**config.mk**
```make
export PLATFORM = ihp-sg13g2
export DESIGN_NAME = lmapa_ctrl_flat
export DESIGN_NICKNAME = d
export VERILOG_FILES = /design/src/rtl/lmapa_ctrl_if.sv /design/src/rtl/lmapa_ctrl.sv /design/src/flat_wrapper.sv
export SDC_FILE = /design/constraint.sdc
export NUM_CORES = 1
export LEC_CHECK = 0
export ABC_CLOCK_PERIOD_IN_PS = 1900
export BUFFER_PORTS_ARGS = -buffer_cell sg13g2_buf_2
export CAP_MARGIN = 20
export CORE_MARGIN = 25
export CORE_UTILIZATION = 50
export DETAILED_ROUTE_END_ITERATION = 8
export GPL_ROUTABILITY_DRIVEN = 0
export HOLD_SLACK_MARGIN = 0.1
export MAX_ROUTING_LAYER = Metal4
export PLACE_DENSITY = 0.72
export SLEW_MARGIN = 20
export SYNTH_ARGS = -nofsm -noshare
export SYNTH_HDL_FRONTEND = slang
export SYNTH_SLANG_ARGS = --single-unit
```
**constraint.sdc**
```tcl
create_clock -name clockc1 -period 1.9 [get_ports clockc1]
set_input_delay 0.19 -clock clockc1 [delete_from_list [all_inputs] [get_ports clockc1]]
set_output_delay 0.19 -clock clockc1 [all_outputs]
set_load 0.01 [all_outputs]
```
**src/rtl/lmapa_ctrl_if.sv**
```systemverilog
// lmapa_ctrl_if: command/sensor/status bundle between the wall-follower
// controller and its environment (host start pulse plus the maze map block).
interface lmapa_ctrl_if;
  logic        start;       // one-cycle run request from the host
  logic        head;        // map sensor: wall ahead
  logic        left;        // map sensor: wall to the left
  logic [2:0]  acao;        // single-cycle move command to the map
  logic [2:0]  orientacao;  // facing used by the map for sensing
  logic        busy;
  logic        done;
  logic        stuck;
  logic [7:0]  linha;
  logic [7:0]  coluna;
  logic [15:0] passos;

  // The controller side
  modport master (
    input  start, head, left,
    output acao, orientacao, busy, done, stuck, linha, coluna, passos
  );

  // The host/map side
  modport slave (
    output start, head, left,
    input  acao, orientacao, busy, done, stuck, linha, coluna, passos
  );
endinterface

```
**src/rtl/lmapa_ctrl.sv**
```systemverilog
// lmapa_ctrl: left-hand wall-follower that drives the maze map block.
// Waits SETTLE cycles after every command/orientation change, samples the
// head/left sensors (ORed with grid-edge walls), and either turns left and
// moves, moves forward, or turns right. Four right turns in a row = trapped.
// Build option: define LMAPA_CTRL_TIMEOUT_EN to end a run as STUCK once
// MAX_PASSOS moves have been made (the goal check keeps priority).
module lmapa_ctrl #(
  parameter int ROWS       = 10,
  parameter int COLS       = 20,
  parameter int START_ROW  = 9,
  parameter int START_COL  = 16,
  parameter int GOAL_ROW   = 0,
  parameter int GOAL_COL   = 0,
  parameter int SETTLE     = 2,
  parameter int MAX_PASSOS = 1000
) (
  input  logic         clockc1,
  input  logic         reset,
  lmapa_ctrl_if.master bus
);

  typedef enum logic [2:0] {
    S_IDLE, S_WAIT, S_DECIDE, S_MOVE, S_DONE, S_STUCK
  } state_t;

  // Facing codes as seen by the map (note E/S differ from the move codes)
  localparam logic [2:0] ORI_N = 3'b001;
  localparam logic [2:0] ORI_W = 3'b010;
  localparam logic [2:0] ORI_E = 3'b011;
  localparam logic [2:0] ORI_S = 3'b100;

  localparam logic [2:0] ACAO_NONE = 3'b000;
  localparam logic [2:0] ACAO_N    = 3'b001;
  localparam logic [2:0] ACAO_W    = 3'b010;
  localparam logic [2:0] ACAO_S    = 3'b011;
  localparam logic [2:0] ACAO_E    = 3'b100;

  localparam logic [7:0] START_ROW_L = 8'(START_ROW);
  localparam logic [7:0] START_COL_L = 8'(START_COL);
  localparam logic [7:0] GOAL_ROW_L  = 8'(GOAL_ROW);
  localparam logic [7:0] GOAL_COL_L  = 8'(GOAL_COL);
  localparam logic [7:0] LAST_ROW    = 8'(ROWS - 1);
  localparam logic [7:0] LAST_COL    = 8'(COLS - 1);
  localparam bit         START_AT_GOAL = (START_ROW == GOAL_ROW) && (START_COL == GOAL_COL);

  localparam int         CW          = (SETTLE > 1) ? $clog2(SETTLE) : 1;
  localparam logic [CW-1:0] SETTLE_LAST = CW'(SETTLE - 1);

`ifdef LMAPA_CTRL_TIMEOUT_EN
  localparam bit TIMEOUT_EN = 1'b1;
`else
  localparam bit TIMEOUT_EN = 1'b0;
`endif
  localparam logic [16:0] PASSOS_LIMIT = 17'(MAX_PASSOS);

  state_t        state_reg,  state_next;
  logic [2:0]    ori_reg,    ori_next;
  logic [7:0]    linha_reg,  linha_next;
  logic [7:0]    coluna_reg, coluna_next;
  logic [15:0]   passos_reg, passos_next;
  logic [2:0]    turns_reg,  turns_next;
  logic [CW-1:0] settle_reg, settle_next;

  logic       at_goal;
  logic       limit_hit;
  logic [2:0] left_dir;
  logic       left_blk;
  logic       head_blk;

  function automatic logic [2:0] rot_left(input logic [2:0] d);
    case (d)
      ORI_N:   return ORI_W;
      ORI_W:   return ORI_S;
      ORI_S:   return ORI_E;
      ORI_E:   return ORI_N;
      default: return ORI_N;
    endcase
  endfunction

  function automatic logic [2:0] rot_right(input logic [2:0] d);
    case (d)
      ORI_N:   return ORI_E;
      ORI_E:   return ORI_S;
      ORI_S:   return ORI_W;
      ORI_W:   return ORI_N;
      default: return ORI_N;
    endcase
  endfunction

  // True when stepping from (r,c) towards d would leave the grid
  function automatic logic edge_wall(input logic [2:0] d, input logic [7:0] r, input logic [7:0] c);
    case (d)
      ORI_N:   return r == 8'd0;
      ORI_S:   return r == LAST_ROW;
      ORI_W:   return c == 8'd0;
      ORI_E:   return c == LAST_COL;
      default: return 1'b1;
    endcase
  endfunction

  function automatic logic [2:0] move_code(input logic [2:0] d);
    case (d)
      ORI_N:   return ACAO_N;
      ORI_W:   return ACAO_W;
      ORI_S:   return ACAO_S;
      ORI_E:   return ACAO_E;
      default: return ACAO_NONE;
    endcase
  endfunction

  // Decision inputs: sensors are only meaningful in DECIDE
  assign at_goal   = (linha_reg == GOAL_ROW_L) && (coluna_reg == GOAL_COL_L);
  assign limit_hit = TIMEOUT_EN && ({1'b0, passos_reg} >= PASSOS_LIMIT);
  assign left_dir  = rot_left(ori_reg);
  assign left_blk  = bus.left | edge_wall(left_dir, linha_reg, coluna_reg);
  assign head_blk  = bus.head | edge_wall(ori_reg, linha_reg, coluna_reg);

  // State and datapath registers; reset mid-run drops straight back to IDLE
  always_ff @(posedge clockc1 or negedge reset) begin
    if (!reset) begin
      state_reg  <= S_IDLE;
      ori_reg    <= ORI_N;
      linha_reg  <= START_ROW_L;
      coluna_reg <= START_COL_L;
      passos_reg <= '0;
      turns_reg  <= '0;
      settle_reg <= '0;
    end else begin
      state_reg  <= state_next;
      ori_reg    <= ori_next;
      linha_reg  <= linha_next;
      coluna_reg <= coluna_next;
      passos_reg <= passos_next;
      turns_reg  <= turns_next;
      settle_reg <= settle_next;
    end
  end

  // Next-state and datapath updates for the wall-following sequence
  always_comb begin
    state_next  = state_reg;
    ori_next    = ori_reg;
    linha_next  = linha_reg;
    coluna_next = coluna_reg;
    passos_next = passos_reg;
    turns_next  = turns_reg;
    settle_next = '0;

    case (state_reg)
      S_IDLE, S_DONE, S_STUCK: begin
        if (bus.start) begin
          ori_next    = ORI_N;
          linha_next  = START_ROW_L;
          coluna_next = START_COL_L;
          passos_next = '0;
          turns_next  = '0;
          state_next  = START_AT_GOAL ? S_DONE : S_WAIT;
        end
      end

      S_WAIT: begin
        if (settle_reg == SETTLE_LAST) begin
          state_next = S_DECIDE;
        end else begin
          settle_next = settle_reg + CW'(1);
        end
      end

      S_DECIDE: begin
        if (at_goal) begin
          state_next = S_DONE;
        end else if (limit_hit) begin
          state_next = S_STUCK;
        end else if (!left_blk) begin
          // Turn and move in one go; the map sees the new facing with acao
          ori_next   = left_dir;
          state_next = S_MOVE;
        end else if (!head_blk) begin
          state_next = S_MOVE;
        end else begin
          ori_next   = rot_right(ori_reg);
          turns_next = turns_reg + 3'd1;
          state_next = (turns_reg == 3'd3) ? S_STUCK : S_WAIT;
        end
      end

      S_MOVE: begin
        case (ori_reg)
          ORI_N:   linha_next  = linha_reg - 8'd1;
          ORI_S:   linha_next  = linha_reg + 8'd1;
          ORI_W:   coluna_next = coluna_reg - 8'd1;
          ORI_E:   coluna_next = coluna_reg + 8'd1;
          default: ;
        endcase
        if (passos_reg != 16'hFFFF) begin
          passos_next = passos_reg + 16'd1;
        end
        turns_next = '0;
        state_next = S_WAIT;
      end

      default: state_next = S_IDLE;
    endcase
  end

  // Outputs decode straight from registers, so reset clears acao at once
  assign bus.acao       = (state_reg == S_MOVE) ? move_code(ori_reg) : ACAO_NONE;
  assign bus.orientacao = ori_reg;
  assign bus.busy       = (state_reg == S_WAIT) || (state_reg == S_DECIDE) || (state_reg == S_MOVE);
  assign bus.done       = (state_reg == S_DONE);
  assign bus.stuck      = (state_reg == S_STUCK);
  assign bus.linha      = linha_reg;
  assign bus.coluna     = coluna_reg;
  assign bus.passos     = passos_reg;

  // Edge masking must keep every move inside the grid (no 8-bit wrap)
  a_no_wrap: assert property (@(posedge clockc1) disable iff (!reset)
    (state_reg == S_MOVE) |-> !edge_wall(ori_reg, linha_reg, coluna_reg));

endmodule

```
**src/flat_wrapper.sv**
```systemverilog
// flat-port wrapper written by rule: the top's interface ports become plain ports
module lmapa_ctrl_flat 
#(
  parameter int ROWS       = 10,
  parameter int COLS       = 20,
  parameter int START_ROW  = 9,
  parameter int START_COL  = 16,
  parameter int GOAL_ROW   = 0,
  parameter int GOAL_COL   = 0,
  parameter int SETTLE     = 2,
  parameter int MAX_PASSOS = 1000
)
  (clockc1, reset, bus_start, bus_head, bus_left, bus_acao, bus_orientacao, bus_busy, bus_done, bus_stuck, bus_linha, bus_coluna, bus_passos);
  lmapa_ctrl_if bus_i ();
  input  logic clockc1;
  input  logic reset;
  input wire logic [$bits(bus_i.start)-1:0] bus_start;
  input wire logic [$bits(bus_i.head)-1:0] bus_head;
  input wire logic [$bits(bus_i.left)-1:0] bus_left;
  output wire logic [$bits(bus_i.acao)-1:0] bus_acao;
  output wire logic [$bits(bus_i.orientacao)-1:0] bus_orientacao;
  output wire logic [$bits(bus_i.busy)-1:0] bus_busy;
  output wire logic [$bits(bus_i.done)-1:0] bus_done;
  output wire logic [$bits(bus_i.stuck)-1:0] bus_stuck;
  output wire logic [$bits(bus_i.linha)-1:0] bus_linha;
  output wire logic [$bits(bus_i.coluna)-1:0] bus_coluna;
  output wire logic [$bits(bus_i.passos)-1:0] bus_passos;
  assign bus_i.start = bus_start;
  assign bus_i.head = bus_head;
  assign bus_i.left = bus_left;
  assign bus_acao = bus_i.acao;
  assign bus_orientacao = bus_i.orientacao;
  assign bus_busy = bus_i.busy;
  assign bus_done = bus_i.done;
  assign bus_stuck = bus_i.stuck;
  assign bus_linha = bus_i.linha;
  assign bus_coluna = bus_i.coluna;
  assign bus_passos = bus_i.passos;
  lmapa_ctrl #(.ROWS(ROWS), .COLS(COLS), .START_ROW(START_ROW), .START_COL(START_COL), .GOAL_ROW(GOAL_ROW), .GOAL_COL(GOAL_COL), .SETTLE(SETTLE), .MAX_PASSOS(MAX_PASSOS)) u_core (.clockc1(clockc1), .reset(reset), .bus(bus_i));
endmodule
```
; ---- Word-level counts from Yosys, hierarchy flattened
; Index checks and enable logic that the tools add are counted.
; W data, S select, Z words.
[totals]
reg_bits = 42
out_inout_bits = 41
word_cells = 91
[classes]
addsub = 7
eq_ne = 26
n_mux = 33
bitwise = 2
reduce_logical = 16
[op_table]
columns = op, n
row1 = $pmux W8 S2, 4
row2 = $mux W3, 14
row3 = $mux W16, 2
row4 = $pmux W16 S2, 1
row5 = $pmux W3 S3, 3
row6 = $pmux W3 S4, 2
row7 = $eq A3 B2 Y1 const B, 7
row8 = $add A16 B1 Y16 const B, 1
row9 = $add A8 B1 Y8 const B, 2
row10 = $logic_not A8 Y1, 2
row11 = $mux W8, 2
row12 = $ne A16 B16 Y1 const B, 1
row13 = $sub A8 B1 Y8 const B, 2
row14 = $eq A3 B3 Y1 const B, 4
row15 = $eq A3 B1 Y1 const B, 3
row16 = $ne A3 B3 Y1 const B, 3
row17 = $reduce_and A3 Y1, 3
row18 = $eq A8 B4 Y1 const B, 1
row19 = $eq A8 B5 Y1 const B, 1
row20 = $ne A2 B1 Y1 const B, 4
row21 = $pmux W1 S4, 2
row22 = $pmux W3 S2, 1
row23 = $reduce_and A5 Y1, 1
row24 = $ne A2 B2 Y1 const B, 2
row25 = other kinds (12), 16

; ---- Longest topological paths before layout
; Gate-level depths: netlist of run 1.
[logic_depth]
depth_word = 8
depth_mapped = 10
mapped_depth_nobuf = 8

; ---- Least setup slack after synthesis of run 1
; OpenSTA, ideal clock, no wires.
[synth_timing]
kind = register -> register
from = register u_core.passos_reg[0] (netlist: u_core.bus.passos[0])
to = register u_core.passos_reg[8] (netlist: u_core.bus.passos[8])
setup_ns = 0.129
arrival_time_ns = 1.441
required_time_ns = 1.771
path_slack_ns = 0.330
stages_incl_launch_ff = 10
n_path_buf = 1
cell_sequence = dfrbpq_1 > nand4_1 > nor3_2 > and3_2 > and2_2 > nand3_1 > a21oi_2 > buf_8 > o21ai_1 > o21ai_1
[synth_via]
elab_chain_len = 3
[synth_rtl]
columns = element, line_no
row1 = "start, declared", lmapa_ctrl.sv:60  ; logic [15:0] passos_reg, passos_next;
row2 = "start signal, assigned", lmapa_ctrl.sv:133  ; passos_reg <= passos_next;
row3 = $add A16 B1 Y16 / $ne A16 B16 Y1 (equally long branches), "lmapa_ctrl.sv:196, lmapa_ctrl.sv:195"
row4 = $mux W16 / $ne A2 B1 Y1 (equally long branches), n/a
row5 = $pmux W16 S2 / $reduce_and A3 Y1 (equally long branches), n/a
; Parallel ways exist; a longest one is shown, timed or not. The select of a mux whose other input is x is not followed.
; A chain may end at the register's enable or synchronous reset.

; ---- Worst setup path in the final report of run 1
[layout_timing]
from = register u_core.passos_reg[0] (netlist: u_core.bus.passos[0])
to = register u_core.passos_reg[9] (netlist: u_core.bus.passos[9])
; Same word-level chain as after synthesis.

==> flow_summary.ini, run 1 <==
[cts]
cts_tree = done
ctsLongestPathBuffers = 2
cts_buffers = 9
root_buffer = buf_4
h-tree-depth = 3
worstSkewPairLatency_ns = 0.23
clock_sinks = 42
cts.reportedPaths.clkPinSlew_ns = 0.05

[worst_setup_path]
start_kind = flop
worstReg2RegEnd = u_core.bus.passos[9]$_DFFE_PN0P_
cp-endpoint = u_core.bus.passos[9]$_DFFE_PN0P_
cp_num_cells = 9
crit_buf_inv = 1
path_max_fanout = 8
critPathKind = reg2reg
critPathRequiredTime_ns = 2.00
reg2reg_slack_ns = 0.25
critPathLaunch = u_core.bus.passos[0]$_DFFE_PN0P_
arrival_ns = 1.75
reg2reg_from = u_core.bus.passos[0]$_DFFE_PN0P_
max_stage_delay_ns = 0.25
worst_r2r_path_depth = 9
cp_slowest_cell = dfrbpq_1
worstSetupEndpointType = flop
crit_top_cell = o21ai_1
crit_path_cell_trace = nand4_1 > nor3_2 > and3_2 > and2_2 > nand3_1 > a21oi_2 > buf_1 > o21ai_1 > o21ai_1
cpLargestDelayFamily = simple AND/OR/NAND/NOR gates

[finish]
nets = 419
finalNonFillerCells = 418
drive_above_1_share = 0.144
largest_register_ffs = 16
fin_util = 0.593
syn2layout_area_growth_pct = 13.8
final_area_um2 = 5460
antenna_cells = 0

[grt]
grt_usage = 0.0871
grt_pass1_wl_mm = 15.7
antenna_found_initial = 0
grt_pass1_vias = 2595
grt_max_degree = 9
overflow = 0

[sta]
tightest_slew_ns = 0.350
whs_ns = 0.200
max_freq_mhz = 606
finalHoldViolCount = 0
final.setup.tns_ns = 0
setup_viol = 0
fin_crit_sh = 0.869
drv_fanout = 0
fin_ws_ns = 0.249
finClkSkew_ns = 0.00521
rsz0062_at_grt = false
min_period_ns = 1.65
drv_slew = 0
maxSlewHeadroom = 0.860

[pwr]
powerDensity_nw_per_um2 = 560
p_leak_nw = 253
peakVddDrop_uv = 3260
total_power_mw = 3.06

[logic_synthesis]
netlist_area_um2 = 4800
ys_seq_area_frac = 0.429
synth-seq-cells = 42
ys.flop_type = dfrbpq_1
yosysTopAreaCell = dfrbpq_1
syn_inst = 346
yosys.area.top_type_share = 0.429
ys_warn_count = 1
syn_avg_cell_area_um2 = 13.9
synth_nets = 351
synth.area.top_cells = dfrbpq_1 (43%), o21ai_1 (12%), nor2_1 (6.8%)
synth_cell_type_count = 30

[min_path]
hp-class = in2async

[floorplanning]
core_area_um2 = 9210
start_util = 0.521
rows = 25
pin_count = 46
die_h_um = 148
tap-cell-count = 0
dieArea_um2 = 21900
die_x_um = 148

[routing]
num_vias = 2564
ant_nets = 0
wl_per_cell_um = 23.0
route.final.wire_length_mm = 9.61
drt-initial-drc-count = 203
via_per_inst = 6.13
dr.pass1.iters = 4
drc = 0

[placed_design]
place_area_um2 = 5280
placed_cells = 402
place_ws_ns = 0.284
hpwl_mm = 7.54
io_buffers = 45

[status]
status = finished clean

[run]
cap_violations = 0
## synth_stat cells (all sizes together) (4+ instances only)
| cell | instances |
|---|---|
| a21o | 7 |
| a21oi | 21 |
| a22oi | 10 |
| and2 | 12 |
| buf | 14 |
| dfrbpq | 42 |
| inv | 18 |
| mux2 | 6 |
| nand2 | 41 |
| nand2b | 9 |
| nand3 | 20 |
| nor2 | 45 |
| nor3 | 8 |
| nor4 | 8 |
| o21ai | 61 |
| or2 | 4 |
| xnor2 | 7 |
## logic make-up (layout without fill, tap and decap cells)
family,Yosys count,count (layout),share of synthesized area
XOR/XNOR,9,9,0.0272
multiplexers,6,6,0.0227
buffers and inverters,32,104,0.0450
flip-flops,42,42,0.429
AND/OR/NAND/NOR,157,157,0.275
AO/OA/AOI/OAI,100,100,0.200
## per-layer routing
metal | global-route usage | vias up | wire (µm)
Metal5 | - | - | 0
Metal3 | 0.0974 | 40 | 4340
Metal4 | 0.000634 | 0 | 165
Metal1 | - | 1365 | -
Metal2 | 0.160 | 1159 | 5100
## power by group
| part | switching [mW] | internal [mW] | total [mW] |
|---|---|---|---|
| clock | 0.208 | 0.184 | 0.392 |
| sequential | 0.160 | 1.45 | 1.61 |
| combinational | 0.644 | 0.407 | 1.05 |
## cell type report
cell class / instances / area (µm²)
timing repair buffer: 71 / 615
clock buffer: 9 / 131
sequential: 42 / 2060
inverter: 18 / 98.0
clock inverter: 6 / 32.7
fill: 537 / 3750
multi-input combinational: 272 / 2520
## placed cells by master, fill, tap and decap left out, types with 6 or more instances in the layout
master and instances:
nand3_1 20, a21o_1 7, xnor2_1 7, buf_1 23, o21ai_1 61, nor3_1 7
buf_4 10, nand2b_1 9, a21oi_1 20, nor2_1 45, dfrbpq_1 42, a22oi_1 10
nand2_1 41, buf_2 46, nor4_1 8, mux2_1 6, inv_1 24, and2_1 11
## how the worst min path moves through the flow
stage	cells past startpoint	start	end
floorplan	1	u_core.settle_reg$_DFF_PN0_	u_core.settle_reg$_DFF_PN0_
global placement	1	u_core.settle_reg$_DFF_PN0_	u_core.settle_reg$_DFF_PN0_
detailed placement	1	u_core.settle_reg$_DFF_PN0_	u_core.settle_reg$_DFF_PN0_
CTS	2	bus_start	u_core.state_reg[2]$_DFFE_PN0P_
global route	1	reset	u_core.bus.linha[7]$_DFFE_PN0P_
finish	1	reset	u_core.bus.passos[5]$_DFFE_PN0P_
## worst reg2reg max path, stage delays in order (launching register included)
cell and delay [ns]:
dfrbpq_1 0.25, nand4_1 0.18, nor3_2 0.21, and3_2 0.21, and2_2 0.12, nand3_1 0.10
a21oi_2 0.13, buf_1 0.17, o21ai_1 0.11, o21ai_1 0.05
## what timing repair did
action	CTS	global route
hold buffers	0	1
endpoints found under the hold margin	0	1
resized for setup	0	0
setup buffers	0	0
Power figures use the tool's default switching activity.
==> run 2: changes to the inputs <==
--- a/config.mk
+++ b/config.mk
@@ -5,14 +5,13 @@
 export SDC_FILE = /design/constraint.sdc
 export NUM_CORES = 1
 export LEC_CHECK = 0
-export ABC_CLOCK_PERIOD_IN_PS = 1900
+export ABC_CLOCK_PERIOD_IN_PS = 1800
 export BUFFER_PORTS_ARGS = -buffer_cell sg13g2_buf_2
 export CAP_MARGIN = 20
 export CORE_MARGIN = 25
 export CORE_UTILIZATION = 50
 export DETAILED_ROUTE_END_ITERATION = 8
 export GPL_ROUTABILITY_DRIVEN = 0
-export HOLD_SLACK_MARGIN = 0.1
 export MAX_ROUTING_LAYER = Metal4
 export PLACE_DENSITY = 0.72
 export SLEW_MARGIN = 20
==> constraint.sdc (replaced) <==
create_clock -name clockc1 -period 1.8 [get_ports clockc1]
set_input_delay 0.18 -clock clockc1 [delete_from_list [all_inputs] [get_ports clockc1]]
set_output_delay 0.18 -clock clockc1 [all_outputs]
set_load 0.01 [all_outputs]
==> run 2 against run 1 <==
Compared with the run above:
- setup slack lost 0.064 ns
- register-to-register slack got worse by 0.06 ns
- critical path type unchanged
- hold slack got worse by 0.093 ns
==> flow_summary.ini, run 2 (synthesized netlist as in run 1, its figures left out) <==
[run]
cap_violations = 0

[sta]
maxSlewHeadroom = 0.862
drv_fanout = 0
finClkSkew_ns = 0.00552
min_period_ns = 1.62
drv_slew = 0
final.setup.tns_ns = 0
setup_viol = 0
fin_crit_sh = 0.897
tightest_slew_ns = 0.347
rsz0062_at_grt = false
max_freq_mhz = 619
finalHoldViolCount = 0

[worst_setup_path]
cp-endpoint = u_core.bus.passos[1]$_DFFE_PN0P_
worstSetupEndpointType = flop
critPathLaunch = u_core.bus.passos[0]$_DFFE_PN0P_
start_kind = flop
worstReg2RegEnd = u_core.bus.passos[1]$_DFFE_PN0P_
path_max_fanout = 8
worst_r2r_path_depth = 9
reg2reg_slack_ns = 0.18
reg2reg_from = u_core.bus.passos[0]$_DFFE_PN0P_
critPathKind = reg2reg
critPathRequiredTime_ns = 1.90
arrival_ns = 1.71

[floorplanning]
core_area_um2 = 9210
die_h_um = 148
start_util = 0.521
dieArea_um2 = 21900
rows = 25
pin_count = 46
tap-cell-count = 0
die_x_um = 148

[cts]
clock_sinks = 42
root_buffer = buf_4
cts_hold_buffers = 0
cts_buffers = 9
ctsLongestPathBuffers = 2
worstSkewPairLatency_ns = 0.23
h-tree-depth = 3
cts_tree = done
cts.reportedPaths.clkPinSlew_ns = 0.05

[pwr]
peakVddDrop_uv = 12200
p_int_mw = 2.16
total_power_mw = 3.24
p_clk_frac = 0.131
switching_power_mw = 1.08
powerDensity_nw_per_um2 = 594
switching_share = 0.333
seqPwrFrac = 0.523
comb_power_share = 0.346
p_leak_nw = 253

[routing]
wl_metal4_um = 199
num_vias = 2618
via_per_inst = 6.25
dr.pass1.iters = 4
wirelength_metal2_mm = 5.04
drc = 0
wl_metal3_mm = 4.28
ant_nets = 0
drt-initial-drc-count = 150
route.final.wire_length_mm = 9.52
wl_per_cell_um = 22.7

[status]
status = finished clean

[grt]
grt_pass1_wl_mm = 15.5
overflow = 0
grt_max_degree = 9
antenna_found_initial = 0
grt_pass1_vias = 2597
grt_usage = 0.0860

[finish]
drive_above_1_share = 0.143
final_common_cell = o21ai_1
mostFrequentLayoutCells = o21ai_1 (61), buf_2 (47), nor2_1 (45), dfrbpq_1 (42), nand2_1 (41)
antenna_cells = 0
largest_register_ffs = 16
nets = 420
syn2layout_area_growth_pct = 13.6

[placed_design]
io_buffers = 45
hpwl_mm = 7.47

[min_path]
hp-class = in2reg
[run 2: per-layer routing]
metal,up-vias,part of all wire,track usage
Metal1,1372,-,-
Metal2,1196,0.53,0.156
Metal3,50,0.45,0.0981
Metal4,0,0.021,0
Metal5,-,0,-
[run 2: final cells by class]
type	instances	area [µm²]
timing repair buffer	72	608
fill	543	3760
clock inverter	6	32.7
inverter	18	98.0
sequential	42	2060
multi-input combinational	272	2520
clock buffer	9	131
[run 2: stage by stage]
step / util / hold slack (ns) / instance area (µm²) / std cells / setup slack, ns
2_1_floorplan: - / 0.235 / 4800 / 346 / 0.230
3_3_place_gp: 0.574 / 0.245 / 5280 / 404 / 0.226
3_5_place_dp: 0.574 / 0.249 / 5280 / 404 / 0.147
4_1_cts: 0.592 / 0.0967 / 5450 / 419 / 0.131
5_1_grt: 0.592 / 0.0916 / 5450 / 419 / 0.0415
6_report: 0.592 / 0.107 / 5450 / 419 / 0.185
[run 2: how the worst min path moves through the flow]
stage	from	to	slack, ns	depth (start not counted)
global route	bus_start	u_core.state_reg[2]$_DFFE_PN0P_	0.09	2
CTS	bus_start	u_core.state_reg[2]$_DFFE_PN0P_	0.1	2
finish	bus_start	u_core.state_reg[2]$_DFFE_PN0P_	0.11	2
global placement	u_core.settle_reg$_DFF_PN0_	u_core.settle_reg$_DFF_PN0_	0.24	1
floorplan	u_core.settle_reg$_DFF_PN0_	u_core.settle_reg$_DFF_PN0_	0.24	1
detailed placement	u_core.settle_reg$_DFF_PN0_	u_core.settle_reg$_DFF_PN0_	0.25	1
[run 2: power by group through the flow]
| stage | registers [mW] | clock network (mW) | logic (mW) |
|---|---|---|---|
| floorplan | 1.69 | 0 | 0.783 |
| global placement | 1.70 | 0 | 1.10 |
| detailed placement | 1.71 | 0 | 1.11 |
| CTS | 1.69 | 0.435 | 1.12 |
| global route | 1.72 | 0.476 | 1.26 |
| finish | 1.69 | 0.423 | 1.12 |
[run 2: what timing repair did]
action / 4_1_cts / 5_1_grt
endpoints found under the setup margin: 0 / 6
gates resized for setup: 0 / 1
setup buffers: 0 / 0
[run 2: worst max-delay path: stages (launching register included)]
cell and delay (ns):
dfrbpq_1 0.26, nand4_1 0.18, nor3_2 0.13, and3_2 0.18, and2_2 0.12, nand3_1 0.11
a21oi_2 0.19, buf_2 0.18, o21ai_1 0.09, o21ai_1 0.05
==> run 3: changes to the inputs <==
--- a/config.mk
+++ b/config.mk
@@ -13,7 +13,7 @@
 export DETAILED_ROUTE_END_ITERATION = 8
 export GPL_ROUTABILITY_DRIVEN = 0
 export MAX_ROUTING_LAYER = Metal4
-export PLACE_DENSITY = 0.72
+export PLACE_DENSITY_LB_ADDON = 0.08
 export SLEW_MARGIN = 20
 export SYNTH_ARGS = -nofsm -noshare
 export SYNTH_HDL_FRONTEND = slang
==> run 3 against run 2 <==
Compared with the run above:
- utilization shrank 0.059 points
- setup slack worse by 0.024 ns
- clock-buffer cell count unchanged
- critical path depth did not move
- clock power fell by 2%
- largest cell class unchanged
==> flow_summary.ini, run 3 (synthesized netlist as in run 1, its figures left out) <==
[status]
status = finished clean

[routing]
wl_per_cell_um = 23.1
route.final.wire_length_mm = 9.66
ant_nets = 0
drc = 0
drt-initial-drc-count = 215
dr.pass1.iters = 4
num_vias = 2567
via_per_inst = 6.14

[floorplanning]
rows = 25
tap-cell-count = 0
dieArea_um2 = 21900
core_area_um2 = 9210
die_h_um = 148
start_util = 0.521
pin_count = 46
die_x_um = 148

[sta]
fin_crit_sh = 0.911
tightest_slew_ns = 0.294
whs_ns = 0.120
maxSlewHeadroom = 0.883
fin_ws_ns = 0.161
drv_slew = 0
finalHoldViolCount = 0
max_freq_mhz = 610
finClkSkew_ns = 0.00582
min_period_ns = 1.64
drv_fanout = 0
setup_viol = 0
final.setup.tns_ns = 0
rsz0062_at_grt = false

[pwr]
switching_share = 0.332
powerDensity_nw_per_um2 = 593
switching_power_mw = 1.07
p_clk_frac = 0.128
peakVddDrop_uv = 4100
total_power_mw = 3.23
p_int_mw = 2.16
p_leak_nw = 256
comb_power_share = 0.347
seqPwrFrac = 0.524

[cts]
worstSkewPairLatency_ns = 0.23
root_buffer = buf_4
clock_sinks = 42
cts_resized = 0
cts_tree = done
h-tree-depth = 3
ctsLongestPathBuffers = 2
cts_buffers = 9
cts.reportedPaths.clkPinSlew_ns = 0.05
cts_hold_buffers = 0
cts_setup_buffers = 0

[worst_setup_path]
worstSetupEndpointType = flop
path_max_fanout = 8
critPathKind = reg2reg
start_kind = flop
arrival_ns = 1.74
critPathRequiredTime_ns = 1.91

[grt]
grt.busiest_layer = Metal2
grt_pass1_wl_mm = 16.0
antenna_found_initial = 0
grtUsagemetal4 = 0
grt_max_degree = 9
grt_usage = 0.0887
grt_pass1_vias = 2660
metal3_usage = 0.101
overflow = 0
metal2_usage = 0.162

[finish]
final_area_um2 = 5440
syn2layout_area_growth_pct = 13.5
largest_register_ffs = 16
antenna_cells = 0
drive_above_1_share = 0.146
final_common_cell = o21ai_1
mostFrequentLayoutCells = o21ai_1 (61), buf_2 (48), nor2_1 (45), dfrbpq_1 (42), nand2_1 (41)
nets = 419

[placed_design]
io_buffers = 45
hpwl_mm = 7.53
place_area_um2 = 5280
place_ws_ns = 0.172

[run]
cap_violations = 0

[min_path]
hp-class = in2reg
[run 3: through the flow]
| step | cells | util |
|---|---|---|
| 2_1_floorplan | 346 | - |
| 3_3_place_gp | 403 | 0.573 |
| 3_5_place_dp | 403 | 0.573 |
| 4_1_cts | 418 | 0.591 |
| 5_1_grt | 418 | 0.591 |
| 6_report | 418 | 0.591 |
[run 3: critical path, cell delays in order, from the launching register on]
cell	delay (ns)
dfrbpq_1	0.26
nand4_1	0.20
nor3_2	0.13
and3_2	0.18
and2_2	0.12
nand3_1	0.10
a21oi_2	0.19
buf_2	0.19
a21oi_1	0.06
a21oi_1	0.08
[run 3: worst paths after layout]
kind / start / end / slack (ns) / cells past startpoint
max in group asynchronous: reset / u_core.bus.passos[15]$_DFFE_PN0P_ / 1.13 / 3
min in group asynchronous: reset / u_core.bus.passos[4]$_DFFE_PN0P_ / 0.20 / 1
worst min-delay path: bus_start / u_core.state_reg[2]$_DFFE_PN0P_ / 0.12 / 2
worst min register to register: u_core.settle_reg$_DFF_PN0_ / u_core.settle_reg$_DFF_PN0_ / 0.26 / 1
worst max-delay path: u_core.bus.passos[0]$_DFFE_PN0P_ / u_core.bus.passos[12]$_DFFE_PN0P_ / 0.16 / 9
worst max register to register: u_core.bus.passos[0]$_DFFE_PN0P_ / u_core.bus.passos[12]$_DFFE_PN0P_ / 0.16 / 9
[run 3: area by class of cell]
class	instances	area (µm²)
inverter	18	98.0
multi-input combinational	272	2520
timing repair buffer	71	602
clock buffer	9	131
fill	524	3760
sequential	42	2060
clock inverter	6	32.7
[run 3: power groups by stage]
stage / clock [mW] / combinational, mW / sequential [mW]
finish: 0.414 / 1.12 / 1.69
global route: 0.468 / 1.28 / 1.72
CTS: 0.429 / 1.12 / 1.69
detailed placement: 0 / 1.12 / 1.71
global placement: 0 / 1.11 / 1.71
floorplan: 0 / 0.783 / 1.69
[run 3: layer usage]
metal / routed length, µm / vias up
Metal5: 0 / -
Metal4: 173 / 0
Metal3: 4230 / 37
Metal2: 5250 / 1158
Metal1: - / 1372
